### config.mk
export PLATFORM = ihp-sg13g2
export DESIGN_NAME = axis_fifo_s_frame_sink
export DESIGN_NICKNAME = d
export VERILOG_FILES = /design/src/rtl/axis_fifo_s_frame_sink.sv
export SDC_FILE = /design/constraint.sdc
export NUM_CORES = 1
export LEC_CHECK = 0
export BUFFER_PORTS_ARGS = -buffer_cell sg13g2_buf_2
export CORE_MARGIN = 18
export CORE_UTILIZATION = 43
export CTS_BUF_LIST = sg13g2_buf_4 sg13g2_buf_8
export DETAILED_ROUTE_END_ITERATION = 16
export PLACE_DENSITY = 0.76
export SETUP_SLACK_MARGIN = 0.1
export SYNTH_ARGS = -nofsm -noshare
export SYNTH_HDL_FRONTEND = slang
export SYNTH_SLANG_ARGS = --single-unit
### constraint.sdc
create_clock -name s_axis_aclk -period 1.6 [get_ports s_axis_aclk]
set_input_delay 0.24 -clock s_axis_aclk [delete_from_list [all_inputs] [get_ports s_axis_aclk]]
set_output_delay 0.24 -clock s_axis_aclk [all_outputs]
set_load 0.02 [all_outputs]
### src/rtl/axis_fifo_s_frame_sink.sv
// axis_fifo_s_frame_sink: AXI-Stream frame sink that checks frame length and writes beats into a FIFO through a one-deep slice
module axis_fifo_s_frame_sink #(
    parameter int C_S_AXIS_TDATA_WIDTH = 32,
    parameter int LENGTH_OF_FRAME      = 1024,
    parameter int CNT_WIDTH            = 16
) (
    input  logic                              s_axis_aclk,
    input  logic                              s_axis_aresetn,
    input  logic                              s_axis_tvalid,
    input  logic [C_S_AXIS_TDATA_WIDTH-1:0]   s_axis_tdata,
    input  logic [C_S_AXIS_TDATA_WIDTH/8-1:0] s_axis_tkeep,
    input  logic                              s_axis_tlast,
    output logic                              s_axis_tready,
    output logic [C_S_AXIS_TDATA_WIDTH-1:0]   fifo_din,
    output logic                              fifo_wr_en,
    input  logic                              fifo_full,
    output logic                              frame_done,
    output logic                              frame_err,
    output logic                              err_short,
    output logic                              err_long,
    output logic [CNT_WIDTH-1:0]              frame_cnt,
    output logic [CNT_WIDTH-1:0]              err_cnt
);
    localparam int BW = $clog2(LENGTH_OF_FRAME);
    typedef enum logic [1:0] {IDLE, RECV, DISCARD} state_t;
    state_t                          state_q, state_d;
    logic [BW-1:0]                   beat_cnt_q, beat_cnt_d;
    logic                            out_valid_q, out_valid_d;
    logic [C_S_AXIS_TDATA_WIDTH-1:0] out_data_q, out_data_d;
    logic                            done_q, done_d, err_q, err_d;
    logic                            err_short_q, err_short_d, err_long_q, err_long_d;
    logic [CNT_WIDTH-1:0]            frame_cnt_q, frame_cnt_d, err_cnt_q, err_cnt_d;
    logic                            accept, at_last, wr, good_hit, short_hit, long_hit;
    logic                            unused_ok;
    assign unused_ok = ^s_axis_tkeep;
    assign s_axis_tready = s_axis_aresetn & ((state_q == DISCARD) | ~out_valid_q | ~fifo_full);
    assign accept  = s_axis_tvalid & s_axis_tready;
    assign at_last = beat_cnt_q == BW'(LENGTH_OF_FRAME - 1);
    always_ff @(posedge s_axis_aclk or negedge s_axis_aresetn) begin
        if (!s_axis_aresetn) begin
            state_q     <= IDLE;
            beat_cnt_q  <= '0;
            out_valid_q <= 1'b0;
            out_data_q  <= '0;
            done_q      <= 1'b0;
            err_q       <= 1'b0;
            err_short_q <= 1'b0;
            err_long_q  <= 1'b0;
            frame_cnt_q <= '0;
            err_cnt_q   <= '0;
        end else begin
            state_q     <= state_d;
            beat_cnt_q  <= beat_cnt_d;
            out_valid_q <= out_valid_d;
            out_data_q  <= out_data_d;
            done_q      <= done_d;
            err_q       <= err_d;
            err_short_q <= err_short_d;
            err_long_q  <= err_long_d;
            frame_cnt_q <= frame_cnt_d;
            err_cnt_q   <= err_cnt_d;
        end
    end
    // beat_cnt holds the index of the next beat within the current frame
    always_comb begin
        state_d    = state_q;
        beat_cnt_d = beat_cnt_q;
        if (accept) begin
            case (state_q)
                IDLE: begin
                    state_d    = s_axis_tlast ? IDLE : RECV;
                    beat_cnt_d = s_axis_tlast ? '0 : BW'(1);
                end
                RECV: begin
                    state_d    = s_axis_tlast ? IDLE : (at_last ? DISCARD : RECV);
                    beat_cnt_d = (s_axis_tlast | at_last) ? '0 : beat_cnt_q + BW'(1);
                end
                default: begin
                    state_d    = s_axis_tlast ? IDLE : DISCARD;
                    beat_cnt_d = '0;
                end
            endcase
        end
    end
    always_comb begin
        wr          = accept & (state_q != DISCARD);
        good_hit    = accept & s_axis_tlast & (state_q == RECV) & at_last;
        short_hit   = accept & s_axis_tlast & ((state_q == IDLE) | ((state_q == RECV) & ~at_last));
        long_hit    = accept & ~s_axis_tlast & (state_q == RECV) & at_last;
        out_valid_d = wr | (out_valid_q & fifo_full);
        out_data_d  = wr ? s_axis_tdata : out_data_q;
        done_d      = good_hit;
        err_d       = short_hit | long_hit;
        err_short_d = err_short_q | short_hit;
        err_long_d  = err_long_q | long_hit;
        frame_cnt_d = frame_cnt_q + CNT_WIDTH'(good_hit);
        err_cnt_d   = (err_d & ~&err_cnt_q) ? err_cnt_q + CNT_WIDTH'(1) : err_cnt_q;
    end
    assign fifo_wr_en = out_valid_q;
    assign fifo_din   = out_data_q;
    assign frame_done = done_q;
    assign frame_err  = err_q;
    assign err_short  = err_short_q;
    assign err_long   = err_long_q;
    assign frame_cnt  = frame_cnt_q;
    assign err_cnt    = err_cnt_q;
endmodule

### ihp-sg13g2_excerpts/config.mk
# Some lines of ihp-sg13g2/config.mk
# The design's config.mk overrides what is set with ?=.
export DONT_USE_CELLS += \
sg13g2_lgcp_1 \
sg13g2_sighold \
sg13g2_slgcp_1 \
sg13g2_dfrbp_2
export MIN_ROUTING_LAYER    ?= Metal2
export MAX_ROUTING_LAYER    ?= Metal5
### ihp-sg13g2_excerpts/tech.lef
# Some lines of ihp-sg13g2/lef/sg13g2_tech.lef
LAYER Metal2
  TYPE ROUTING ;
  DIRECTION VERTICAL ;
  PITCH 0.48 ;
  WIDTH 0.20 ;
END Metal2
LAYER Metal3
  TYPE ROUTING ;
  DIRECTION HORIZONTAL ;
  PITCH 0.42 ;
  WIDTH 0.20 ;
END Metal3
LAYER Metal4
  TYPE ROUTING ;
  DIRECTION VERTICAL ;
  PITCH 0.48 ;
  WIDTH 0.20 ;
END Metal4
LAYER Metal5
  TYPE ROUTING ;
  DIRECTION HORIZONTAL ;
  PITCH 0.42 ;
  WIDTH 0.20 ;
END Metal5
# Some lines of ihp-sg13g2/lef/sg13g2_stdcell.lef
SITE CoreSite
  CLASS CORE ;
  SIZE 0.48 BY 3.78 ;
END CoreSite
### ihp-sg13g2_excerpts/setRC.tcl
# Some lines of ihp-sg13g2/setRC.tcl
# kohm/um and pF/um, for estimates until the routed wires are extracted.
set_layer_rc -layer Metal2 -resistance 2.53519E-03 -capacitance 1.69121E-04
set_layer_rc -layer Metal3 -resistance 1.54329E-03 -capacitance 1.82832E-04
set_layer_rc -layer Metal4 -resistance 6.31424E-04 -capacitance 1.66454E-04
set_layer_rc -layer Metal5 -resistance 6.84051E-04 -capacitance 8.57431E-05
set_wire_rc -signal -resistance 2.07259E-03 -capacitance 1.73072E-04
set_wire_rc -clock -resistance 2.48603E-03 -capacitance 1.44812E-04
### ihp-sg13g2_excerpts/cells.lib
/* An excerpt, not the whole library; the values are those that the flow read. It holds, for a
   selection of cell families, the type with the most instances after synthesis (run 1). It also
   covers part of the worst setup path after layout (run 1). Some of that path's arcs have their
   delay table, with only the index points near the path's slews and loads. Of an arc's conditions,
   only those that set its delay on the path are kept. Other cells, attributes and tables are
   omitted. */
/* ihp-sg13g2/lib/sg13g2_stdcell_typ_1p20V_25C.lib */
library (sg13g2_stdcell_typ_1p20V_25C) {
  delay_model : table_lookup;
  capacitive_load_unit (1,pf);
  leakage_power_unit : "1pW";
  time_unit : "1ns";
  voltage_unit : "1V";
  input_threshold_pct_fall : 50;
  input_threshold_pct_rise : 50;
  nom_temperature : 25;
  nom_voltage : 1.2;
  output_threshold_pct_fall : 50;
  output_threshold_pct_rise : 50;
  slew_lower_threshold_pct_fall : 20;
  slew_lower_threshold_pct_rise : 20;
  slew_upper_threshold_pct_fall : 80;
  slew_upper_threshold_pct_rise : 80;
  operating_conditions (sg13g2_stdcell_typ_1p20V_25C) {
    process : 1;
    temperature : 25;
    voltage : 1.2;
  }
  lu_table_template (TIMING_DELAY_7x7ds1) {
    variable_1 : input_net_transition;
    variable_2 : total_output_net_capacitance;
  }
  cell (sg13g2_buf_2) {
    area : 9.072;
    pin (X) {
      direction : "output";
      function : "A";
      timing () {
        related_pin : "A";
        timing_sense : positive_unate;
        timing_type : combinational;
        cell_fall (TIMING_DELAY_7x7ds1) {
          index_1 ("0.0186, 0.0966");
          index_2 ("0.001, 0.0468");
          values ( \
            "0.0610477, 0.122568", \
            "0.0973287, 0.160149" \
          );
        }
      }
    }
    pin (A) {
      direction : "input";
      capacitance : 0.00261926;
    }
  }
  cell (sg13g2_dfrbpq_1) {
    area : 48.9888;
    cell_leakage_power : 510.516;
    pin (Q) {
      direction : "output";
      function : "IQ";
      timing () {
        related_pin : "CLK";
        timing_sense : non_unate;
        timing_type : rising_edge;
        cell_rise (TIMING_DELAY_7x7ds1) {
          index_1 ("0.0186, 0.0966, 0.174");
          index_2 ("0.0234, 0.039");
          values ( \
            "0.221556, 0.264872", \
            "0.259702, 0.303134", \
            "0.28525, 0.328671" \
          );
        }
      }
    }
    pin (CLK) {
      direction : "input";
      capacitance : 0.00276968;
    }
    pin (D) {
      direction : "input";
      capacitance : 0.00141962;
    }
    pin (RESET_B) {
      direction : "input";
      capacitance : 0.00508666;
    }
    ff (IQ,IQN) {
      clear : "RESET_B'";
      clocked_on : "CLK";
      next_state : "D";
    }
  }
  cell (sg13g2_mux2_1) {
    area : 18.144;
    cell_leakage_power : 246.339;
    pin (X) {
      direction : "output";
      function : "(!S*A0)+(S*A1)";
    }
    pin (A0) {
      direction : "input";
      capacitance : 0.00278055;
    }
    pin (A1) {
      direction : "input";
      capacitance : 0.00288461;
    }
    pin (S) {
      direction : "input";
      capacitance : 0.00505031;
    }
  }
  cell (sg13g2_nand4_1) {
    area : 10.8864;
    pin (Y) {
      direction : "output";
      function : "!(A*B*C*D)";
      timing () {
        related_pin : "D";
        timing_sense : negative_unate;
        timing_type : combinational;
        cell_fall (TIMING_DELAY_7x7ds1) {
          index_1 ("0.0966, 0.174, 0.3294");
          index_2 ("0.001, 0.0234, 0.039");
          values ( \
            "0.108794, 0.289985, 0.412895", \
            "0.1265, 0.313436, 0.436884", \
            "0.15249, 0.354015, 0.480567" \
          );
        }
      }
    }
    pin (A) {
      direction : "input";
      capacitance : 0.00287103;
    }
    pin (B) {
      direction : "input";
      capacitance : 0.00301034;
    }
    pin (C) {
      direction : "input";
      capacitance : 0.00302907;
    }
    pin (D) {
      direction : "input";
      capacitance : 0.00299934;
    }
  }
  cell (sg13g2_nor3_2) {
    area : 16.3296;
    pin (Y) {
      direction : "output";
      function : "!(A+B+C)";
      timing () {
        related_pin : "A";
        timing_sense : negative_unate;
        timing_type : combinational;
        cell_rise (TIMING_DELAY_7x7ds1) {
          index_1 ("0.174, 0.3294");
          index_2 ("0.001, 0.0468");
          values ( \
            "0.109775, 0.323608", \
            "0.128533, 0.362803" \
          );
        }
      }
    }
    pin (A) {
      direction : "input";
      capacitance : 0.00575969;
    }
    pin (B) {
      direction : "input";
      capacitance : 0.0057518;
    }
    pin (C) {
      direction : "input";
      capacitance : 0.00557185;
    }
  }
  cell (sg13g2_nor4_1) {
    area : 10.8864;
    pin (Y) {
      direction : "output";
      function : "!(A+B+C+D)";
      timing () {
        related_pin : "B";
        timing_sense : negative_unate;
        timing_type : combinational;
        cell_rise (TIMING_DELAY_7x7ds1) {
          index_1 ("0.0186, 0.0966, 0.174");
          index_2 ("0.001, 0.0234");
          values ( \
            "0.110973, 0.377816", \
            "0.136035, 0.404107", \
            "0.152795, 0.425111" \
          );
        }
      }
    }
    pin (A) {
      direction : "input";
      capacitance : 0.00298675;
    }
    pin (B) {
      direction : "input";
      capacitance : 0.003003;
    }
    pin (C) {
      direction : "input";
      capacitance : 0.00297233;
    }
    pin (D) {
      direction : "input";
      capacitance : 0.00283259;
    }
  }
  cell (sg13g2_xnor2_1) {
    area : 14.5152;
    cell_leakage_power : 194.767;
    pin (Y) {
      direction : "output";
      function : "!(A^B)";
    }
    pin (A) {
      direction : "input";
      capacitance : 0.00562179;
    }
    pin (B) {
      direction : "input";
      capacitance : 0.00508831;
    }
  }
  cell (sg13g2_xor2_1) {
    area : 14.5152;
    pin (X) {
      direction : "output";
      function : "(A^B)";
      timing () {
        related_pin : "B";
        timing_sense : positive_unate;
        timing_type : combinational;
        when : "!A";
        cell_rise (TIMING_DELAY_7x7ds1) {
          index_1 ("0.0186, 0.0966");
          index_2 ("0.001, 0.0234");
          values ( \
            "0.0748588, 0.203347", \
            "0.106176, 0.236836" \
          );
        }
      }
    }
    pin (A) {
      direction : "input";
      capacitance : 0.00574527;
    }
    pin (B) {
      direction : "input";
      capacitance : 0.00513561;
    }
  }
}
; ---- Use of the excerpt's cells after synthesis (run 1)
[synth_cell_usage]
columns = cell, n, total_area_um2
row1 = dfrbpq_1, 81, 3968.1
row2 = mux2_1, 33, 598.8
row3 = xnor2_1, 31, 450.0
row4 = nand4_1, 18, 196.0
row5 = xor2_1, 7, 101.6
row6 = buf_2, 4, 36.3
row7 = nor4_1, 3, 32.7
row8 = nor3_2, 1, 16.3
row9 = other types (22), 101, 950.7
row10 = all cells, 279, 6350.3

; ---- Cell delays on the worst setup path of the routed design (run 1)
; With extracted wires. A load is pins plus wire; the timer also models wire resistance, so a delay can differ from the table's value at that load.
[layout_path_start]
path_type = reg2reg
launch_clock_arrival_ns = 0.3325
[layout_path_arcs]
columns = cell, arc, edges, input_wire_delay_ns, in_slew_ns, fanout, load_cap_pF, cell_delay_ns, t_out_ns
row1 = dfrbpq_1, CLK -> Q, rise -> rise, 0.0000, 0.0348, 6, 0.0259, 0.2361, 0.5686
row2 = nand4_1, D -> Y, rise -> fall, 0.0006, 0.1111, 1, 0.0042, 0.1385, 0.7077
row3 = buf_2, A -> X, fall -> fall, 0.0000, 0.0882, 4, 0.0228, 0.1231, 0.8308
row4 = nor4_1, B -> Y, fall -> rise, 0.0005, 0.0481, 2, 0.0074, 0.1967, 1.0279
row5 = nand4_1, D -> Y, rise -> fall, 0.0000, 0.1891, 4, 0.0238, 0.3199, 1.3478
row6 = nor3_2, A -> Y, fall -> rise, 0.0005, 0.2895, 1, 0.0063, 0.1503, 1.4987
row7 = xor2_1, B -> X, rise -> rise, 0.0001, 0.0947, 1, 0.0019, 0.1109, 1.6096
[layout_capture]
arrival_time_ns = 1.6096
t_required_ns = 1.8118
slack_ns = 0.2021

==> results of run 1 <==
## metrics by stage
stage	total power, uW	hold slack (ns)	worst slack, ns
2_1_floorplan	3569	0.2702	0.3415
4_1_cts	5247	0.07398	0.1393
6_report	5199	0.09323	0.2021
5_1_grt	5396	0.06112	0.06035
3_5_place_dp	3909	0.2664	0.1494
3_3_place_gp	3889	0.2683	0.2083
## cell families after synthesis
| family | Yosys count |
|---|---|
| AOI/OAI and AO/OA | 11 |
| DFF | 81 |
| xor gates and xnor gates | 38 |
| and+or+nand+nor | 95 |
| muxes | 34 |
| buffers and inverters | 20 |
## sequential cells by signal (all words and copies together) (netlist names)
name,count
frame_err,1
err_short,1
state_q,2
beat_cnt_q,10
fifo_din,32
err_long,1
frame_cnt,16
fifo_wr_en,1
err_cnt,16
frame_done,1
## Yosys cell counts (3+ instances only)
cell,n
and4_1,7
nor4_1,3
inv_1,10
o21ai_1,3
buf_2,4
xnor2_1,31
xor2_1,7
a21o_1,3
nand3_1,9
nand4_1,18
buf_1,4
nor3_1,5
nand3b_1,3
dfrbpq_1,81
nor2_1,17
a21oi_1,3
nand2_1,11
mux2_1,33
nand2b_1,4
and2_1,10
## power by group
part,internal (uW),switching [uW],total (uW)
clock network,782,548,1330
logic,313,349,662
registers,3090,119,3210
## per-layer routing
metal / part of all wire, % / track usage, % / up-vias
Metal1: - / - / 1341
Metal2: 62 / 18.20 / 1130
Metal3: 37 / 8.943 / 22
Metal4: 0.99 / 0 / 0
Metal5: 0 / 0 / -
## final cells by class
class	count	area, sq um	area share, %
clock inverters	15	81.65	1.032
flip-flops and latches	81	3968	50.14
clock buffers	17	391.9	4.952
inverters	10	54.43	0.6878
multi-input cells	178	2217	28.01
repair buffers	137	1201	15.18
## final timing paths
path | from | endpoint | slack, ns | cells past startpoint
worst max-delay path | beat_cnt_q[0]$_DFFE_PN0P_ | frame_cnt[15]$_DFF_PN0_ | 0.20 | 6
worst min-delay path | s_axis_tdata[8] | fifo_din[8]$_DFFE_PN0P_ | 0.09 | 2
worst max register to register | beat_cnt_q[0]$_DFFE_PN0P_ | frame_cnt[15]$_DFF_PN0_ | 0.20 | 6
worst min register to register | frame_cnt[15]$_DFF_PN0_ | frame_cnt[15]$_DFF_PN0_ | 0.27 | 1
max in group asynchronous | s_axis_aresetn | err_cnt[12]$_DFFE_PN0P_ | 0.59 | 5
min in group asynchronous | s_axis_aresetn | fifo_wr_en$_DFF_PN0_ | 0.26 | 2
## what timing repair did
| action | 4_1_cts | 5_1_grt |
|---|---|---|
| setup buffers | 0 | 4 |
| setup endpoints to repair | 0 | 20 |
| gates resized for setup | 0 | 1 |
==> results.toml, run 1 <==
[run_status]
status = "complete, but fails checks"
violations = "fanout limit"

[route]
wl_metal3_mm = 4.474
drtIter0Drc = 95
wl_per_cell_um = 27.29
dr_wl_metal4_um = 118
ant_nets = 0
postRouteWirelength_mm = 11.95
vias = 2493
viasPerCell = 5.692
drc = 0
wl_metal2_mm = 7.359
drtPass1Iterations = 4

[sta]
hold_viol_final = 0
fin_skew_ns = 0.002911
worst_pin_slew_ns = 0.3399
finalCritPeriodShare_pct = 87.37
post-route-min-period_ns = 1.398
drv_fanout = 1
setup_viol = 0
rsz0062_at_grt = "no"
fmax_ghz = 0.7154
maxSlewViolCount = 0
maxSlewHeadroom_pct = 86.44
finalSetupTns_ns = 0

[final_layout]
layout-drive-gt1-share_pct = 30.59
area_growth_pct = 24.63
fillers = 754
final_net_count = 466
layout_commonest_cell = "buf_2"
stdcell_count = 438
antenna_cells = 0
finalInstanceArea_sq_um = 7914
utilization_pct = 55.84
mostFrequentLayoutCells = "110 x buf_2, 81 x dfrbpq_1, 33 x mux2_1, 31 x xnor2_1, 26 x buf_1"

[global_route]
antenna_found_initial = 0
grt_max_degree = 17
grt_pass1_wl_mm = 17.72
grt_pass1_vias = 2586
track_usage_pct = 6.522
grt_overflow = 0

[power_and_ir_drop]
power.density_nw_per_um2 = 657.0
cellLeakagePower_uw = 0.4404
peakVddDrop_uv = 9718

[worst_setup_path]
arrival_ns = 1.61
slowest_delay_ns = 0.32
crit_chain = "nand4_1 -> buf_2 -> nor4_1 -> nand4_1 -> nor3_2 -> xor2_1"
crit_top_cell = "nand4_1"
cp_slowest_cell = "nand4_1"
worstSetupPathType = "flop to flop"
path_buf_inv = 1
cp_data_required_time_ns = 1.81
cp_top_family = "simple AND/OR/NAND/NOR gates"
startpoint_type = "flop"
worst-path-max-fanout = 6
end_kind = "flop"

[synthesis]
synth_mux_area_share_pct = 9.743
synth_area_leaders = "dfrbpq_1 62%, mux2_1 9.4%, xnor2_1 7.1%"
synth_area_leader_cell = "dfrbpq_1"
syn_area_per_cell_sq_um = 22.76
ys_seq_area_share_pct = 62.49
synth_top_area_share_pct = 62.49
yosys.area_share.simple_pct = 14.66
yosysWarnings = 1
synthDistinctLibCells = 30
synth_compound_area_share_pct = 1.799
netlist_instances = 279
synth_comb_area_leader = "simple AND/OR/NAND/NOR gates"
synthFlopType = "dfrbpq_1"
synth_area_sq_um = 6350
synth_fp_nets = 320
ys_ff_latch = 81
yosys.area_share.xor_xnor_pct = 8.686

[placed_design]
dpl.cell_count = 402
gp_congestion = 0.4528
dpl.hpwl_mm = 9.420
portBuffers = 106
place_area_sq_um = 7401

[clocking]
clock_latency_ns = 0.33
cts_buffer_depth = 2
cts_tree = "built"
holdBufCountCts = 0
cts_inserted_buffers = 17
cts_max_level = 4
numClockSinks = 81
clk_pin_slew_worst_paths_ns = 0.04
clockRootBuffer = "buf_4"

[floorplan]
chipHeight_um = 157.5
die_width_um = 157.5
rows = 31
io_pins = 111
well_tap_count = 0
coreArea_sq_um = 14170
die_area_sq_um = 24810
start_util_pct = 44.80

[worst_hold_path]
hp-class = "input port to flop"

[flow_run]
cap_violations = 0
Power figures use the tool's default switching activity.
==> run 2, diff against run 1 <==
--- a/config.mk
+++ b/config.mk
@@ -7,10 +7,10 @@
 export LEC_CHECK = 0
 export BUFFER_PORTS_ARGS = -buffer_cell sg13g2_buf_2
 export CORE_MARGIN = 18
-export CORE_UTILIZATION = 43
+export CORE_UTILIZATION = 47
 export CTS_BUF_LIST = sg13g2_buf_4 sg13g2_buf_8
 export DETAILED_ROUTE_END_ITERATION = 16
-export PLACE_DENSITY = 0.76
+export PLACE_DENSITY = 0.75
 export SETUP_SLACK_MARGIN = 0.1
 export SYNTH_ARGS = -nofsm -noshare
 export SYNTH_HDL_FRONTEND = slang
==> run 2 against run 1 <==
Against the previous run:
- the run still ends with fanout limit unresolved
- hold slack better by 0.0020 ns
- global-route usage grew 0.29 points
- non-clock buffer count fell by 1
- clock-buffer cell count unchanged
- wire length shrank 4.7%
- setup slack worse by 0.013 ns
- sequential share of layout area is essentially flat
- first-iteration DRC count increased by 24%
- fmax is 0.92% lower
- via count down 0.32%
- design area barely moved
- critical path type unchanged
- largest power group unchanged
==> results.toml, run 2 (synthesis gave the netlist of run 1 again) <==
[run_status]
status = "complete, but fails checks"
violations = "fanout limit"

[global_route]
grt_overflow = 0
grt_pass1_vias = 2582
antenna_found_initial = 0
grt_pass1_wl_mm = 17.81
track_usage_pct = 6.807
grt_max_degree = 17

[final_layout]
layout_commonest_cell = "buf_2"
fillers = 661
stdcell_count = 437
mostFrequentLayoutCells = "108 x buf_2, 81 x dfrbpq_1, 33 x mux2_1, 31 x xnor2_1, 26 x buf_1"
final_net_count = 465
layout-drive-gt1-share_pct = 30.21
largest_reg_flops = 32
antenna_cells = 0
area_growth_pct = 24.69

[floorplan]
rows = 30
io_pins = 111
well_tap_count = 0
die_width_um = 152.2
die_area_sq_um = 23180
coreArea_sq_um = 13120
chipHeight_um = 152.2
start_util_pct = 48.41

[worst_setup_path]
regToRegSetupSlack_ns = 0.19
slowest_delay_ns = 0.32
path_buf_inv = 1
arrival_ns = 1.61
end_kind = "flop"
reg2regPathDepth = 6
worstSetupPathType = "flop to flop"
path_depth = 6
crit_chain = "nand4_1 -> buf_4 -> nor4_1 -> nand4_1 -> nor2_1 -> xnor2_1"
crit_path_end = "frame_cnt[11]$_DFF_PN0_"
worst-path-max-fanout = 6
crit_top_cell = "nand4_1"
cp_slowest_cell = "nand4_1"
timing.rr.end = "frame_cnt[11]$_DFF_PN0_"
cp_data_required_time_ns = 1.80
startpoint_type = "flop"
crit_start = "beat_cnt_q[0]$_DFFE_PN0P_"
cp_top_family = "simple AND/OR/NAND/NOR gates"
crit-reg2reg-launch = "beat_cnt_q[0]$_DFFE_PN0P_"

[clocking]
clockRootBuffer = "buf_4"
cts_buffer_depth = 2
cts_inserted_buffers = 17
numClockSinks = 81
holdBufCountCts = 0
cts_max_level = 4
clk_pin_slew_worst_paths_ns = 0.04
clock_latency_ns = 0.33
cts_tree = "built"

[worst_hold_path]
min_from = "s_axis_tdata[31]"
hp-class = "input port to flop"

[route]
wl_per_cell_um = 26.06
drc = 0
drtIter0Drc = 118
vias = 2485
ant_nets = 0
postRouteWirelength_mm = 11.39
dr_wl_metal4_um = 139
drtPass1Iterations = 5
wl_metal2_mm = 6.420
viasPerCell = 5.686
wl_metal3_mm = 4.819

[sta]
finalSetupTns_ns = 0
fmax_ghz = 0.7088
maxSlewViolCount = 0
setup_viol = 0
finalCritPeriodShare_pct = 88.17
rsz0062_at_grt = "no"
maxSlewHeadroom_pct = 88.23
post-route-min-period_ns = 1.411
worst_pin_slew_ns = 0.2952
drv_fanout = 1
hold_viol_final = 0
fin_skew_ns = 0.006936

[power_and_ir_drop]
cellLeakagePower_uw = 0.3762
power.density_nw_per_um2 = 655.3
peakVddDrop_uv = 8100
p_total_uw = 5189

[placed_design]
dpl.cell_count = 401
portBuffers = 106
gp_congestion = 0.5365
dpl.hpwl_mm = 8.908

[flow_run]
cap_violations = 0
[run 2: what timing repair did]
action	4_1_cts	5_1_grt
setup buffers	0	4
resized for setup	0	0
hold endpoints to repair	0	0
endpoints found under the setup margin	0	15
[run 2: routing by layer]
metal,global-route usage [%],vias to the layer above,share of wire (%)
Metal5,0,-,0.079
Metal4,0,2,1.2
Metal3,10.35,36,42
Metal2,17.81,1109,56
Metal1,-,1338,-
[run 2: where the power goes]
part	internal, uW	switching, uW	total [uW]
clock	781	537	1320
combinational	315	345	661
sequential	3090	121	3210
[run 2: worst min-delay path by stage]
stage	end	slack (ns)	cells past startpoint
after floorplan	beat_cnt_q[9]$_DFFE_PN0P_	0.27	2
after global placement	frame_cnt[15]$_DFF_PN0_	0.27	1
after CTS	fifo_din[31]$_DFFE_PN0P_	0.08	2
after detailed placement	frame_cnt[15]$_DFF_PN0_	0.28	1
after global routing	fifo_din[18]$_DFFE_PN0P_	0.06	2
final	fifo_din[31]$_DFFE_PN0P_	0.1	2
[run 2: stage by stage]
| step | instance area (sq um) | hold WS [ns] | util, % | setup WS (ns) |
|---|---|---|---|---|
| finish | 7918 | 0.09527 | 60.36 | 0.1892 |
| global route | 7918 | 0.06297 | 60.36 | 0.04323 |
| CTS | 7880 | 0.07702 | 60.07 | 0.1523 |
| detailed placement | 7406 | 0.2750 | 56.46 | 0.1820 |
| global placement | 7406 | 0.2708 | 56.46 | 0.1959 |
| floorplan | 6350 | 0.2702 | - | 0.3415 |
[run 2: layout make-up]
cell class	count	area [sq um]	area share (%)
clock inverters	15	81.65	1.031
multi-input cells	178	2215	27.98
clock buffers	17	391.9	4.950
repair buffers	136	1207	15.24
flip-flops and latches	81	3968	50.11
inverters	10	54.43	0.6874
==> run 3, diff against run 2 <==
--- a/config.mk
+++ b/config.mk
@@ -5,6 +5,7 @@
 export SDC_FILE = /design/constraint.sdc
 export NUM_CORES = 1
 export LEC_CHECK = 0
+export ABC_AREA = 1
 export BUFFER_PORTS_ARGS = -buffer_cell sg13g2_buf_2
 export CORE_MARGIN = 18
 export CORE_UTILIZATION = 47
==> run 3 against run 2 <==
Against the previous run:
- the run ends with fanout limit, setup timing unresolved
- combinational power rose by 53%
- critical path type unchanged
- clock-buffer cell count stayed put
- via count rose by 21%
- synthesized cell count is 1.8% higher
- critical path depth is 17 higher
- area after synthesis is 4.2% lower
- hold slack worse by 0.0011 ns
- setup slack got worse by 0.48 ns
==> results.toml, run 3 <==
[run_status]
status = "complete, but fails checks"
violations = "fanout limit, setup timing"

[final_layout]
largest_reg_flops = 32
fillers = 569
layout_commonest_cell = "buf_1"
area_growth_pct = 47.82
multi_input_area_sq_um = 2047
antenna_cells = 0
stdcell_count = 586
utilization_pct = 72.44
finalInstanceArea_sq_um = 8996
ff_latch_area_sq_um = 3974
layout-drive-gt1-share_pct = 33.62
mostFrequentLayoutCells = "140 x buf_1, 124 x buf_2, 78 x dfrbpq_1, 41 x inv_1, 32 x mux2_1"
final_net_count = 614

[route]
vias = 3002
drtIter0Drc = 198
wl_per_cell_um = 22.88
drc = 0
drtPass1Iterations = 4
ant_nets = 0
viasPerCell = 5.123
postRouteWirelength_mm = 13.41

[clocking]
clock_latency_ns = 0.34
cts_tree = "built"
cts_max_level = 4
holdBufCountCts = 0
numClockSinks = 81
cts_inserted_buffers = 17
clk_pin_slew_worst_paths_ns = 0.04
clockRootBuffer = "buf_4"
cts_buffer_depth = 2

[global_route]
track_usage_pct = 8.262
grt_pass1_vias = 3109
grt_max_degree = 17
antenna_found_initial = 0
grt_overflow = 0
grt_pass1_wl_mm = 20.39

[synthesis]
synth_compound_area_share_pct = 3.011
yosys.area_share.simple_pct = 13.98
synth_area_leader_cell = "dfrbpq_1"
synthDistinctLibCells = 22
ys_ff_latch = 81
ys_seq_area_share_pct = 65.21
syn_area_per_cell_sq_um = 21.43
yosysMostFrequentCell = "dfrbpq_1"
netlist_instances = 284
synth_area_leaders = "dfrbpq_1 65%, mux2_1 9.5%, xnor2_1 3.8%"
synth_area_sq_um = 6085
synth_top_area_share_pct = 65.21
synth_comb_area_leader = "simple AND/OR/NAND/NOR gates"
synth_commonest_cells = "81 x dfrbpq_1, 32 x mux2_1, 29 x inv_1"
synth_mux_area_share_pct = 9.541
yosys.area_share.xor_xnor_pct = 5.009
synth_fp_nets = 325
synthFlopType = "dfrbpq_1"
yosysWarnings = 1

[floorplan]
rows = 29
start_util_pct = 49.01
io_pins = 111
die_width_um = 149.8
coreArea_sq_um = 12420
die_area_sq_um = 22440
chipHeight_um = 149.8
well_tap_count = 0

[worst_setup_path]
cp_data_required_time_ns = 1.82
cp_slowest_cell = "dfrbpq_1"
worst-path-max-fanout = 2
crit-reg2reg-launch = "beat_cnt_q[8]$_DFFE_PN0P_"
regToRegSetupSlack_ns = -0.30
path_buf_inv = 19
reg2regPathDepth = 23
worstSetupPathType = "flop to flop"
cp_top_family = "buffers and inverters"
slowest_delay_ns = 0.19
timing.rr.end = "beat_cnt_q[8]$_DFFE_PN0P_"
end_kind = "flop"
crit_chain = "nand3_1 -> buf_1 -> buf_1 -> buf_1 -> buf_1 -> buf_1 -> buf_1 -> buf_1 -> buf_1 -> buf_1 -> buf_1 -> buf_1 -> buf_1 -> buf_1 -> buf_1 -> buf_1 -> buf_1 -> buf_1 -> buf_1 -> buf_1 -> nand2b_2 -> o21ai_1 -> a21oi_1"
startpoint_type = "flop"
crit_top_cell = "buf_1"
arrival_ns = 2.11

[worst_hold_path]
hp-class = "input port to flop"
min_from = "s_axis_tdata[31]"
hold_end = "fifo_din[31]$_DFFE_PN0P_"
holdPathStages = 2

[power_and_ir_drop]
p_total_uw = 5582
power.density_nw_per_um2 = 620.6
peakVddDrop_uv = 14640
cellLeakagePower_uw = 0.2773

[sta]
drv_fanout = 1
fmax_ghz = 0.5277
setup_ws_ns = -0.2951
setup_viol = 28
maxSlewViolCount = 0
post-route-min-period_ns = 1.895
fin_skew_ns = 0.005793
worst_pin_slew_ns = 0.3791
rsz0062_at_grt = "yes"
finalCritPeriodShare_pct = 118.4
maxSlewHeadroom_pct = 84.88
hold_viol_final = 0

[placed_design]
dpl.cell_count = 457
portBuffers = 106
place_area_sq_um = 7610
post-place-ws_ns = -0.2362
dpl.hpwl_mm = 9.188
gp_congestion = 0.4672

[flow_run]
cap_violations = 0
-- run 3: changes by cell type in the layout (fill, tap and decap cells not counted), moves of 10 or more --
cell,delta
nor2_2,+10
xnor2_1,-15
buf_2,+16
inv_1,+16
nand2_2,+14
buf_1,+114
nand4_1,-15
-- run 3: what timing repair did --
action	4_1_cts	5_1_grt
resized for setup	16	32
pin swaps	16	11
setup buffers	91	6
setup endpoints to repair	22	52
-- run 3: kinds of logic (layout without fill, tap and decap cells) --
| kind of cell | Yosys count | after routing |
|---|---|---|
| AND/OR/NAND/NOR | 97 | 97 |
| flip-flops | 81 | 81 |
| buffers and inverters | 33 | 335 |
| multiplexers | 32 | 32 |
| XOR/XNOR | 21 | 21 |
| AO/OA/AOI/OAI | 20 | 20 |
-- run 3: per-stage QoR --
step / TNS (ns) / hold slack (ns)
finish: -3.849 / 0.09420
global route: -7.966 / 0.06244
CTS: -1.683 / 0.07795
detailed placement: -2.369 / 0.2771
global placement: -1.208 / 0.2770
floorplan: -1.615 / 0.2787
-- run 3: area by class of cell --
class / instances / share of cell area, %
multi-input combinational: 170 / 22.75
inverter: 30 / 2.057
timing repair buffer: 273 / 25.76
clock inverter: 15 / 0.9076
clock buffer: 17 / 4.357
sequential: 81 / 44.17
-- run 3: worst max path at each step --
stage | endpoint | cells after the start | slack (ns) | start
after CTS | frame_cnt[14]$_DFF_PN0_ | 11 | -0.15 | beat_cnt_q[8]$_DFFE_PN0P_
final | beat_cnt_q[8]$_DFFE_PN0P_ | 23 | -0.30 | beat_cnt_q[8]$_DFFE_PN0P_
after global routing | beat_cnt_q[8]$_DFFE_PN0P_ | 23 | -0.40 | beat_cnt_q[8]$_DFFE_PN0P_
after global placement | frame_cnt[15]$_DFF_PN0_ | 15 | -0.15 | fifo_full
after detailed placement | frame_cnt[14]$_DFF_PN0_ | 13 | -0.24 | fifo_full
after floorplan | frame_cnt[15]$_DFF_PN0_ | 13 | -0.23 | fifo_full
-- run 3: per-layer routing --
| layer | part of all wire, % | wire, um | vias to the layer above | global-route usage, % |
|---|---|---|---|---|
| Metal5 | 0 | 0 | - | 0 |
| Metal4 | 2.1 | 276 | 0 | 0.1034 |
| Metal3 | 43 | 5756 | 61 | 11.87 |
| Metal2 | 55 | 7375 | 1344 | 22.30 |
| Metal1 | - | - | 1597 | - |
-- run 3: where the power goes --
group          switching [uW]  total, uW  internal, uW
Sequential                120       3230          3110
Combinational             506       1010           505
Clock                     559       1340           782
Total                    1180       5580          4400
